**config.mk**
```make
export PLATFORM = ihp-sg13g2
export DESIGN_NAME = demux_1to4
export DESIGN_NICKNAME = d
export VERILOG_FILES = /design/src/rtl/demux_1to4.sv
export SDC_FILE = /design/constraint.sdc
export NUM_CORES = 1
export LEC_CHECK = 0
export BUFFER_PORTS_ARGS = -buffer_cell sg13g2_buf_2
export CAP_MARGIN = 20
export CORE_MARGIN = 17
export CORE_UTILIZATION = 54
export DETAILED_ROUTE_END_ITERATION = 7
export PLACE_DENSITY_LB_ADDON = 0.3
export RECOVER_POWER = 100
export SETUP_SLACK_MARGIN = 0.1
export SYNTH_ARGS = -nofsm -noshare
export SYNTH_HDL_FRONTEND = slang
export SYNTH_SLANG_ARGS = --single-unit
```
**constraint.sdc**
```tcl
create_clock -name clk -period 1.6 [get_ports clk]
set_clock_uncertainty 0.2 [all_clocks]
set_input_delay 0.16 -clock clk [delete_from_list [all_inputs] [get_ports clk]]
set_output_delay 0.16 -clock clk [all_outputs]
set_load 0.05 [all_outputs]
```
**src/rtl/demux_1to4.sv**
```systemverilog
// Routes one input word per cycle into one of four single-entry channel buffers; one-cycle latency in to out_valid.
// Stalls the producer via in_ready only when the target buffer is full and its consumer is not draining it.
module demux_1to4 #(
  parameter int WIDTH = 8
) (
  input  logic             clk,
  input  logic             rst_n,
  input  logic [WIDTH-1:0] in_data,
  input  logic [1:0]       in_sel,
  input  logic             in_valid,
  output logic             in_ready,
  output logic [WIDTH-1:0] y0,
  output logic [WIDTH-1:0] y1,
  output logic [WIDTH-1:0] y2,
  output logic [WIDTH-1:0] y3,
  output logic [3:0]       out_valid,
  input  logic [3:0]       out_ready,
  output logic [7:0]       count
);

  logic [3:0][WIDTH-1:0] ybuf;
  logic [3:0]            full;
  logic                  accept;

  // A full buffer can still take a word when its consumer drains it this same cycle.
  assign in_ready = !full[in_sel] || out_ready[in_sel];
  assign accept   = in_valid && in_ready;

  always_ff @(posedge clk or negedge rst_n) begin
    if (!rst_n) begin
      ybuf  <= '0;
      full  <= '0;
      count <= '0;
    end else begin
      for (int i = 0; i < 4; i++) begin
        if (accept && (in_sel == 2'(i))) begin
          ybuf[i] <= in_data;
          full[i] <= 1'b1;
        end else if (out_ready[i]) begin
          full[i] <= 1'b0;
        end
      end
      if (accept) begin
        count <= count + 8'd1;
      end
    end
  end

  assign out_valid = full;
  assign y0        = ybuf[0];
  assign y1        = ybuf[1];
  assign y2        = ybuf[2];
  assign y3        = ybuf[3];

endmodule
```
==> results of run 1 <==
## layout make-up
| cell class | instances | area, sq um | area share |
|---|---|---|---|
| clock buffer | 9 | 131 | 0.0316 |
| clock inverter | 4 | 21.8 | 0.00526 |
| multi-input combinational | 68 | 1000 | 0.242 |
| inverter | 2 | 10.9 | 0.00263 |
| timing repair buffer | 89 | 818 | 0.198 |
| sequential | 44 | 2160 | 0.521 |
## worst max path at each step
| stage | startpoint | endpoint | cells after the start |
|---|---|---|---|
| finish | in_sel[1] | in_ready | 5 |
| global placement | out_ready[1] | y1[1] | 5 |
| floorplan | out_valid[2] | count[2] | 5 |
| detailed placement | out_ready[2] | count[7] | 6 |
| CTS | in_sel[1] | in_ready | 5 |
| global route | in_sel[1] | in_ready | 5 |
## layer usage
layer | vias to the layer above | global-route usage
Metal3 | 20 | 0.111
Metal1 | 650 | -
Metal2 | 566 | 0.196
Metal5 | - | 0
Metal4 | 0 | 0.00310
## critical path: stages
cell	delay [ns]
dlygate4sd3_1	0.34
buf_1	0.15
mux4_1	0.18
buf_2	0.12
buf_2	0.15
## cell usage after synthesis (all sizes together)
cell type and number:
and2 1, and3 1, and4 2, buf 4
dfrbpq 44, inv 2, mux2 32, mux4 1
nand2 3, nand2b 5, nand3 4, nand4 4
nor2 2, nor2b 1, nor4 1, o21ai 2
or2 1, xnor2 8
## logic make-up (layout without fill, tap and decap cells)
family                    Yosys count  in the layout  synth area share
muxes                              33             33             0.191
buffers and inverters               6            104            0.0191
AOI/OAI and AO/OA                   2              2           0.00561
and+or+nand+nor                    25             25            0.0814
DFF                                44             44             0.667
xor gates and xnor gates            8              8            0.0359
## timing repair
item | in CTS | in global routing
setup endpoints to repair | 0 | 1
endpoints found under the hold margin | 41 | 0
hold buffers | 16 | 0
resized for setup | 0 | 2
## sequential cells by signal, indices dropped and copies added (netlist names)
name,count
count,8
out_valid,4
y0,8
y1,8
y2,8
y3,8
## where the power goes
| group | switching [mW] | internal [mW] |
|---|---|---|
| clock | 0.236 | 0.214 |
| sequential | 0.111 | 1.80 |
| combinational | 0.573 | 0.246 |
| total | 0.921 | 2.26 |
## per-stage QoR
step                power, mW  hold slack, ns   util  instances
finish                   3.18          0.0992  0.751        216
global route             3.31           0.117  0.751        216
CTS                      3.26           0.102  0.769        216
detailed placement       2.79          0.0872  0.694        187
global placement         2.77          0.0699  0.694        187
floorplan                2.50          0.0418      -        118
==> impl_metrics.env, run 1 <==
export IMPL_wirelength_mm=6.22
export IMPL_slew_headroom=0.875
export IMPL_grt_setup_unrepaired="no"
export IMPL_wl_per_cell_um=28.8
export IMPL_reg2reg_to="out_valid[1]"
export IMPL_design_area_sq_mm=0.00414
export IMPL_cp_max_fo=8
export IMPL_grt_pass1_vias=1414
export IMPL_whs_endpoint="count[7]"
export IMPL_io_pins=62
export IMPL_grt_pass1_wl_mm=9.86
export IMPL_holdCritStartpoint="count[7]"
export IMPL_ys_seq_area_frac=0.667
export IMPL_pre_cts_ws_ns=0.318
export IMPL_finalSetupViolations=0
export IMPL_synth_area_sq_mm=0.00323
export IMPL_setup_tns_final_ns=0
export IMPL_firstDrtPassIters=4
export IMPL_synth_top_cell_area_share=0.667
export IMPL_area_delta_synth_final_pct=28.1
export IMPL_layout_common_cells="buf_1 (58), dfrbpq_1 (44), mux2_1 (32), dlygate4sd3_1 (16), buf_2 (15)"
export IMPL_clk_pin_slew_worst_paths_ns=0.04
export IMPL_min_path_type="reg2reg"
export IMPL_final_nets=231
export IMPL_drc=0
export IMPL_cts_tree="built"
export IMPL_whs_path_depth=1
export IMPL_post_cts_setup_buffers=0
export IMPL_cp_arrival_ns=1.10
export IMPL_core_area_sq_mm=0.00552
export IMPL_place_hpwl_mm=4.76
export IMPL_cts_path_max_buffers=2
export IMPL_top_layer_used="Metal4"
export IMPL_dieArea_sq_mm=0.0124
export IMPL_rr_worst_depth=4
export IMPL_setup_ws_ns=0.140
export IMPL_power_density_mw_per_mm2=769
export IMPL_rr_startpoint="out_valid[1]"
export IMPL_clock_latency_ns=0.22
export IMPL_endpoint_kind="output pin"
export IMPL_grt_max_degree=9
export IMPL_ir_drop_mv=5.78
export IMPL_antenna_found_initial=0
export IMPL_root_buffer="buf_4"
export IMPL_worst_pin_slew_ns=0.314
export IMPL_rows=19
export IMPL_avgViaCountPerCell=5.72
export IMPL_drt_iter0_drc=52
export IMPL_synth_avg_cell_area_sq_um=27.4
export IMPL_wl_metal4_um=122
export IMPL_grt_use_total=0.0748
export IMPL_cts_buffers=9
export IMPL_regToRegSetupSlack_ns=0.36
export IMPL_ant_nets=0
export IMPL_worstSetupPathType="in2out"
export IMPL_wl_metal2_mm=3.42
export IMPL_final_max_slew_viol_count=0
export IMPL_overflow=0
export IMPL_vias=1236
export IMPL_fin_crit_sh=0.913
export IMPL_p_leak_nw=112
export IMPL_die_x_um=111
export IMPL_dpl_instance_area_sq_mm=0.00383
export IMPL_critPathRequiredTime_ns=1.24
export IMPL_status="complete, no violations"
export IMPL_fmax_mhz=685
export IMPL_gp_congestion=0.541
export IMPL_drive_gt1_frac=0.125
export IMPL_antennaDiodeCount=0
export IMPL_initial_core_util=0.586
export IMPL_synth_top_area_cell="dfrbpq_1"
export IMPL_ys_ff_latch=44
export IMPL_yosysWarnings=1
export IMPL_wl_metal3_mm=2.68
export IMPL_nFillCells=254
export IMPL_final_common_cell="buf_1"
export IMPL_syn_inst=118
export IMPL_cts_sink_count=44
export IMPL_synth_cell_types=20
export IMPL_worstSetupStartpointType="input pin"
export IMPL_min_period_ns=1.46
export IMPL_n_tap_cell=0
export IMPL_timing_max_cap_violations=0
export IMPL_synthTopCellsByArea="dfrbpq_1 (67%), mux2_1 (18%), xnor2_1 (3.6%), nand2b_1 (1.4%), nand4_1 (1.3%)"
export IMPL_portBuffers=61
export IMPL_drv_fanout=0
export IMPL_htree_levels=3
export IMPL_die_h_um=111
export IMPL_syn_nets=135
export IMPL_finalHoldViolations=0
(Power assumes the default switching activity.)
==> run 2, diff against run 1 <==
- CORE_UTILIZATION: 54 -> 50
==> run 2 against run 1 <==
Sequential power hardly changed. Hold slack improved by 0.0029 ns. Largest cell class unchanged. Die area rose by 5.5%. Total power grew 0.29%.
==> impl_metrics.env, run 2 (same netlist as run 1, synthesis figures left out) <==
export IMPL_status="complete, no violations"
export IMPL_place_hpwl_mm=5.23
export IMPL_cts_buffers=9
export IMPL_n_tap_cell=0
export IMPL_fin_crit_sh=0.934
export IMPL_wirelength_mm=6.76
export IMPL_worstSetupStartpointType="input pin"
export IMPL_critPathRequiredTime_ns=1.24
export IMPL_setup_tns_final_ns=0
export IMPL_io_pins=62
export IMPL_setup_ws_ns=0.105
export IMPL_grt_pass1_vias=1400
export IMPL_die_x_um=114
export IMPL_grt_use_total=0.0749
export IMPL_firstDrtPassIters=4
export IMPL_fmax_mhz=669
export IMPL_grt_setup_unrepaired="no"
export IMPL_rows=20
export IMPL_grt_pass1_wl_mm=10.4
export IMPL_slew_headroom=0.888
export IMPL_cp_arrival_ns=1.14
export IMPL_min_period_ns=1.50
export IMPL_final_common_cell="buf_1"
export IMPL_portBuffers=61
export IMPL_power_density_mw_per_mm2=768
export IMPL_gp_congestion=0.545
export IMPL_drc=0
export IMPL_drv_fanout=0
export IMPL_drt_iter0_drc=81
export IMPL_finalHoldViolations=0
export IMPL_core_area_sq_mm=0.00602
export IMPL_grt_max_degree=9
export IMPL_finalSetupViolations=0
export IMPL_worstSetupPathType="in2out"
export IMPL_htree_levels=3
export IMPL_die_h_um=114
export IMPL_ant_nets=0
export IMPL_overflow=0
export IMPL_cts_tree="built"
export IMPL_initial_core_util=0.537
export IMPL_ir_drop_mv=6.01
export IMPL_pre_cts_ws_ns=0.293
export IMPL_endpoint_kind="output pin"
export IMPL_drive_gt1_frac=0.134
export IMPL_area_delta_synth_final_pct=28.6
export IMPL_multi_input_area_sq_mm=0.00101
export IMPL_p_leak_nw=147
export IMPL_final_max_slew_viol_count=0
export IMPL_cts_path_max_buffers=2
export IMPL_antennaDiodeCount=0
export IMPL_worst_pin_slew_ns=0.281
export IMPL_clock_latency_ns=0.22
export IMPL_avgViaCountPerCell=5.87
export IMPL_area_sequential_sq_mm=0.00216
export IMPL_layout_common_cells="buf_1 (57), dfrbpq_1 (44), mux2_1 (32), dlygate4sd3_1 (16), buf_2 (15)"
export IMPL_wl_per_cell_um=31.3
export IMPL_timing_max_cap_violations=0
export IMPL_min_path_type="reg2reg"
export IMPL_antenna_found_initial=0
export IMPL_root_buffer="buf_4"
export IMPL_final_nets=231
export IMPL_dieArea_sq_mm=0.0131
export IMPL_cp_max_fo=6
export IMPL_nFillCells=271
export IMPL_vias=1267
export IMPL_clk_pin_slew_worst_paths_ns=0.04
export IMPL_cts_sink_count=44
[run 2: layout make-up]
cell class / count / area share
multi-input combinational: 68 / 0.244
timing repair buffer: 89 / 0.199
clock inverter: 4 / 0.00524
sequential: 44 / 0.518
clock buffer: 9 / 0.0314
inverter: 2 / 0.00262
[run 2: through the flow]
stage | instance area, sq um | hold WS (ns) | util | total power, mW | std cells
finish | 4160 | 0.102 | 0.690 | 3.19 | 216
global route | 4160 | 0.119 | 0.690 | 3.31 | 216
CTS | 4250 | 0.105 | 0.706 | 3.27 | 216
detailed placement | 3840 | 0.0909 | 0.637 | 2.80 | 187
global placement | 3840 | 0.0696 | 0.637 | 2.77 | 187
floorplan | 3230 | 0.0418 | - | 2.50 | 118
[run 2: path summary, 6_finish.rpt]
check / from / end / slack [ns] / cells past startpoint
setup / recovery: in_sel[0] / in_ready / 0.10 / 4
hold / removal: count[3] / count[3] / 0.10 / 1
setup reg to reg: out_valid[1] / y1[4] / 0.37 / 4
hold reg to reg: count[3] / count[3] / 0.10 / 1
max in group asynchronous: rst_n / y3[7] / 0.26 / 4
min in group asynchronous: rst_n / out_valid[0] / 0.42 / 2
[run 2: where the power goes]
part | switching (mW) | internal [mW]
clock | 0.241 | 0.214
combinational | 0.576 | 0.246
sequential | 0.113 | 1.80
total | 0.930 | 2.26
[run 2: worst max-delay path: stages]
cell and delay (ns):
dlygate4sd3_1 0.35, buf_1 0.17, mux4_1 0.30, buf_2 0.15
[run 2: what timing repair did]
action	in CTS	in global routing
endpoints found under the hold margin	40	0
hold buffers	16	0
setup buffers	0	0
resized for setup	0	2
setup endpoints to repair	0	3
[run 2: per-layer routing]
| layer | GRT usage | up-vias | routed length, um |
|---|---|---|---|
| Metal1 | - | 647 | - |
| Metal2 | 0.203 | 610 | 3860 |
| Metal3 | 0.108 | 10 | 2820 |
| Metal4 | 0 | 0 | 80 |
| Metal5 | 0 | - | 0 |
